===== src/rtl/evict_wb_buffer.sv =====
// Eviction writeback buffer: an in-order FIFO of dirty evicted cache lines
// waiting to be written to memory, with a combinational address lookup so a
// refill can pick up data that has not reached memory yet.
module evict_wb_buffer #(
  parameter int LINE_WIDTH = 512,
  parameter int ADDR_WIDTH = 32,
  parameter int DEPTH      = 4
) (
  input  logic                    clk_i,
  input  logic                    rst_i,
  input  logic                    push_valid_i,
  output logic                    push_ready_o,
  input  logic                    push_dirty_i,
  input  logic [ADDR_WIDTH-1:0]   push_addr_i,
  input  logic [LINE_WIDTH-1:0]   push_line_i,
  output logic                    mem_wr_valid_o,
  input  logic                    mem_wr_ready_i,
  output logic [ADDR_WIDTH-1:0]   mem_wr_addr_o,
  output logic [LINE_WIDTH-1:0]   mem_wr_data_o,
  input  logic [ADDR_WIDTH-1:0]   lookup_addr_i,
  output logic                    lookup_hit_o,
  output logic [LINE_WIDTH-1:0]   lookup_line_o,
  output logic [$clog2(DEPTH):0]  count_o
);

  localparam int PTR_W = $clog2(DEPTH);
  localparam int CNT_W = PTR_W + 1;
  localparam int OFFS  = $clog2(LINE_WIDTH / 8);
  localparam logic [ADDR_WIDTH-1:0] ALIGN_MASK = {ADDR_WIDTH{1'b1}} << OFFS;
  localparam logic [CNT_W-1:0]      FULL_CNT   = CNT_W'(DEPTH);

  logic [PTR_W-1:0]      r_head;
  logic [PTR_W-1:0]      r_tail;
  logic [CNT_W-1:0]      r_count;
  logic [ADDR_WIDTH-1:0] r_addr_mem [DEPTH];
  logic [LINE_WIDTH-1:0] r_line_mem [DEPTH];

  logic                  w_push_fire;
  logic                  w_store;
  logic                  w_pop;
  logic [ADDR_WIDTH-1:0] w_push_aligned;
  logic [ADDR_WIDTH-1:0] w_lookup_aligned;
  logic                  w_lookup_hit;
  logic [LINE_WIDTH-1:0] w_lookup_line;

  // Ready depends only on the registered count, so there is no path from
  // mem_wr_ready_i to push_ready_o.
  assign push_ready_o     = (r_count != FULL_CNT);
  assign mem_wr_valid_o   = (r_count != '0);
  assign w_push_fire      = push_valid_i && push_ready_o;
  assign w_store          = w_push_fire && push_dirty_i;
  assign w_pop            = mem_wr_valid_o && mem_wr_ready_i;
  assign w_push_aligned   = push_addr_i & ALIGN_MASK;
  assign w_lookup_aligned = lookup_addr_i & ALIGN_MASK;

  // Storage is not reset, so gate the head entry to keep the outputs at zero
  // whenever the buffer is empty.
  assign mem_wr_addr_o    = mem_wr_valid_o ? r_addr_mem[r_head] : '0;
  assign mem_wr_data_o    = mem_wr_valid_o ? r_line_mem[r_head] : '0;
  assign lookup_hit_o     = w_lookup_hit;
  assign lookup_line_o    = w_lookup_line;
  assign count_o          = r_count;

  // Pointer and occupancy tracking; clean pushes are acknowledged but dropped.
  always_ff @(posedge clk_i) begin
    // NOTE: sequential state uses non-blocking assignments so every register
    // samples pre-edge values regardless of statement order.
    if (rst_i) begin
      r_head  <= '0;
      r_tail  <= '0;
      r_count <= '0;
    end else begin
      if (w_store) r_tail <= r_tail + 1'b1;
      if (w_pop)   r_head <= r_head + 1'b1;
      case ({w_store, w_pop})
        2'b10:   r_count <= r_count + 1'b1;
        2'b01:   r_count <= r_count - 1'b1;
        default: r_count <= r_count;
      endcase
    end
  end

  // Entry storage write at the tail.
  always_ff @(posedge clk_i) begin
    // NOTE: the entry arrays have no reset; unoccupied entries are never
    // observed because every read is qualified by the occupancy count.
    if (w_store && !rst_i) begin
      r_addr_mem[r_tail] <= w_push_aligned;
      r_line_mem[r_tail] <= push_line_i;
    end
  end

  // Lookup scans oldest to youngest so the youngest match overrides.
  always_comb begin
    // NOTE: defaults are assigned first so no path through the loop leaves
    // an output unassigned, which would infer a latch.
    w_lookup_hit  = 1'b0;
    w_lookup_line = '0;
    for (int k = 0; k < DEPTH; k++) begin
      if ((CNT_W'(k) < r_count) &&
          (r_addr_mem[r_head + PTR_W'(k)] == w_lookup_aligned)) begin
        w_lookup_hit  = 1'b1;
        w_lookup_line = r_line_mem[r_head + PTR_W'(k)];
      end
    end
  end

endmodule


===== config.mk =====
export PLATFORM = ihp-sg13g2
export DESIGN_NAME = evict_wb_buffer
export DESIGN_NICKNAME = d
export VERILOG_FILES = /design/src/rtl/evict_wb_buffer.sv
export SDC_FILE = /design/constraint.sdc
export NUM_CORES = 2
export LEC_CHECK = 0
export BUFFER_PORTS_ARGS = -buffer_cell sg13g2_buf_2
export CORE_ASPECT_RATIO = 0.8
export CORE_MARGIN = 24
export CORE_UTILIZATION = 66
export CTS_CLUSTER_DIAMETER = 120
export DETAILED_ROUTE_END_ITERATION = 8
export GPL_ROUTABILITY_DRIVEN = 0
export GPL_TIMING_DRIVEN = 0
export HOLD_SLACK_MARGIN = 0.12
export PLACE_DENSITY = 0.89
export SLEW_MARGIN = 20
export SYNTH_ARGS = -nofsm -noshare
export SYNTH_HDL_FRONTEND = slang
export SYNTH_SLANG_ARGS = --single-unit

===== constraint.sdc =====
create_clock -name clk_i -period 4.3 [get_ports clk_i]
set_clock_uncertainty 0.1 [all_clocks]
set_input_delay 0.86 -clock clk_i [delete_from_list [all_inputs] [get_ports clk_i]]
set_output_delay 0.86 -clock clk_i [all_outputs]
set_load 0.01 [all_outputs]

==> results_dict.tcl <==
set metrics [dict create \
    status "complete, but fails checks" \
    failed_checks "negative setup slack" \
    synth.distinct_cells 41 \
    metal3_usage_pct 37.5 \
    hold_buffers 0 \
    layout_commonest_cell "buf_1" \
    initial_core_util_pct 66.7 \
    finalMaxSlewViolations 0 \
    setup_violations 510 \
    maxCapViolCount 0 \
    dp_hpwl_um 745000 \
    clk_pin_slew_ps 30 \
    fmax_ghz 0.210 \
    stdcell_area_um2 355000 \
    grt_pass1_wl_um 1430000 \
    period_needed_ps 4750 \
    gr-usage-all-layers_pct 25.5 \
    firstDrtPassIters 9 \
    dpl-instance-area_um2 322000 \
    postLayoutCoreUtil_pct 82.1 \
    cp-end-kind "primary output" \
    synthTopCellsByArea "dfrbpq_1, mux2_1, mux4_1, buf_1, o21ai_1" \
    synth_area_per_cell_um2 19.1 \
    drc_errors 0 \
    dr_total_vias 168000 \
    io_pins 1643 \
    worst_pin_slew_ps 601 \
    ys_ff_latch 2161 \
    wl_per_cell_um 57.8 \
    portBuffers 1062 \
    grt_max_degree 11 \
    mostFrequentLayoutCells "buf_1, mux2_1, tiehi, dfrbpq_1, buf_2" \
    routed_wirelength_um 1160000 \
    cp_max_fo 8 \
    crit_buf_inv 13 \
    hold_path_class "flop to flop" \
    cp_top_family "buffers and inverters" \
    syn_to_final_growth_pct 23.1 \
    dieArea_um2 504000 \
    crit_top_cell "buf_8" \
    rsz0062_at_grt "yes" \
    worst_setup_path_start_kind "flop" \
    instances_no_fill 20200 \
    die_x_um 787 \
    worstPathArrival_ps 3790 \
    drt_iter0_markers 25700 \
    syn_area_um2 289000 \
    metal4_usage_pct 11.9 \
    ir_drop_mv 6.13 \
    coreArea_um2 433000 \
    drv_fanout 0 \
    clkLatencyLatePin_ps 460 \
    syn_inst 15100 \
    ys_seq_area_share_pct 36.7 \
    grt_overflow 0 \
    leakagePower_uw 8.52 \
    vias_per_cell 8.34 \
    relSlewSlack_pct 76.0 \
    rows 155 \
    h-tree-depth 6 \
    p_per_area_nw_per_um2 210 \
    crit_type "flop to primary output" \
    nets 20600 \
    dpl.cell_count 19400 \
    timing_hold_violations_final 0 \
    fin_crit_sh_pct 110 \
    n_tap_cell 0 \
    cts-buffers-inserted 344 \
    clockBufferDepth 4 \
    grt_antenna_before_repair 103 \
    crit_slowest_cell "o21ai_1" \
    metal2_usage_pct 52.3 \
    ant_nets 0 \
    yosys.area.top_type "dfrbpq_1" \
    critPathRequiredTime_ps 3340 \
    yosysTopAreaCellShare_pct 36.7 \
    cts.sinks 2161 \
    cts-root-buf "buf_16" \
    setup_ws_ps -451 \
    busiest_layer "Metal2" \
    yosysWarnings 1 \
    whs_ps 304 \
    cts_tree "done" \
    first_global_vias 147000 \
    die_y_um 640 \
    place_ws_ps -2000 \
    slowest_delay_ps 410 \
    drive_above_1_share_pct 15.3 \
    path_cells "buf_2, buf_8, buf_8, mux4_1, xnor2_1, nand4_1, nor4_2, buf_1, nand4_1, buf_2, nor2_2, buf_8, buf_2, buf_8, buf_8, buf_8, buf_8, buf_16, a221oi_1, o21ai_1, buf_2" \
]
[worst paths after layout]
path                                                    from                           end  slack [ps]  depth (start not counted)
worst min register to register  r_line_mem[1][277]$_DFFE_PP_  r_line_mem[1][277]$_DFFE_PP_         300                          2
worst min-delay path            r_line_mem[1][277]$_DFFE_PP_  r_line_mem[1][277]$_DFFE_PP_         300                          2
worst max-delay path                                    flop             lookup_line_o[92]        -450                         21
worst max register to register       count_o[0]$_SDFFE_PP0P_  r_line_mem[1][419]$_DFFE_PP_         870                         13
[Yosys cell counts, drive strengths merged]
| cell type | instances |
|---|---|
| a21o | 7 |
| a21oi | 801 |
| a221oi | 524 |
| a22oi | 17 |
| and2 | 547 |
| and3 | 5 |
| and4 | 7 |
| buf | 3997 |
| dfrbpq | 2161 |
| inv | 26 |
| mux2 | 2993 |
| mux4 | 1336 |
| nand2 | 915 |
| nand2b | 270 |
| nand3 | 11 |
| nand3b | 1 |
| nand4 | 14 |
| nor2 | 37 |
| nor2b | 404 |
| nor3 | 11 |
| nor4 | 15 |
| o21ai | 922 |
| or2 | 8 |
| or3 | 1 |
| or4 | 4 |
| tiehi | 1 |
| tielo | 1 |
| xnor2 | 66 |
| xor2 | 15 |
[worst register-to-register path, stage by stage, from the launching register on]
cell and delay [ps]:
dfrbpq_1 180, buf_2 100, buf_1 210, nor2b_1 110
nand2b_1 80, nand2b_1 70, buf_2 160, nor4_1 140
buf_1 410, buf_2 400, buf_1 410, buf_2 240
buf_1 400, mux2_1 270
[final cells by class]
cell class | count | area [um^2]
Multi-Input combinational cell | 8931 | 150000
Sequential cell | 2161 | 106000
Fill cell | 12500 | 77600
Buffer | 3969 | 35900
Timing Repair Buffer | 2425 | 29200
Clock buffer | 394 | 17900
Tie cell | 2167 | 15700
Antenna cell | 84 | 457
Inverter | 26 | 152
Clock inverter | 1 | 7.26
[logic make-up after synthesis]
group                     after synthesis  synth area share, %
muxes                                4329                 36.4
buffers and inverters                4023                 11.8
AOI/OAI and AO/OA                    2271                 8.15
and+or+nand+nor                      2250                 6.56
DFF                                  2161                 36.7
xor gates and xnor gates               81                0.407
other                                   2              0.00503
[registers in the layout, indices dropped and copies added (netlist names), named ones only]
register	count
r_head	2
r_tail	2
count_o	3
r_addr_mem	104
r_line_mem	2048
[power by group]
| part | total, uW | switching, uW | internal (uW) |
|---|---|---|---|
| Sequential | 32700 | 780 | 32000 |
| Clock | 20800 | 7480 | 13300 |
| Combinational | 21000 | 11600 | 9310 |
| Total | 74500 | 19900 | 54600 |
[repair_timing]
| item | CTS | global route |
|---|---|---|
| cloned | 0 | 0 |
| endpoints found under the setup margin | 1016 | 686 |
| setup buffers | 142 | 131 |
| gates resized for setup | 1179 | 608 |
| pin swaps | 159 | 161 |
[metal layers]
layer	vias up	routed length (um)
Metal1	63700	-
Metal2	78500	422000
Metal3	22800	445000
Metal4	3191	252000
Metal5	-	45400
[through the flow]
step	TNS, ps	power (uW)
CTS	-53810	71100
global placement	-3000	49500
floorplan	0	45700
global route	-190260	75300
finish	-98070	74500
detailed placement	-615490	50600
Note: power is estimated with default switching activity, not from simulation.
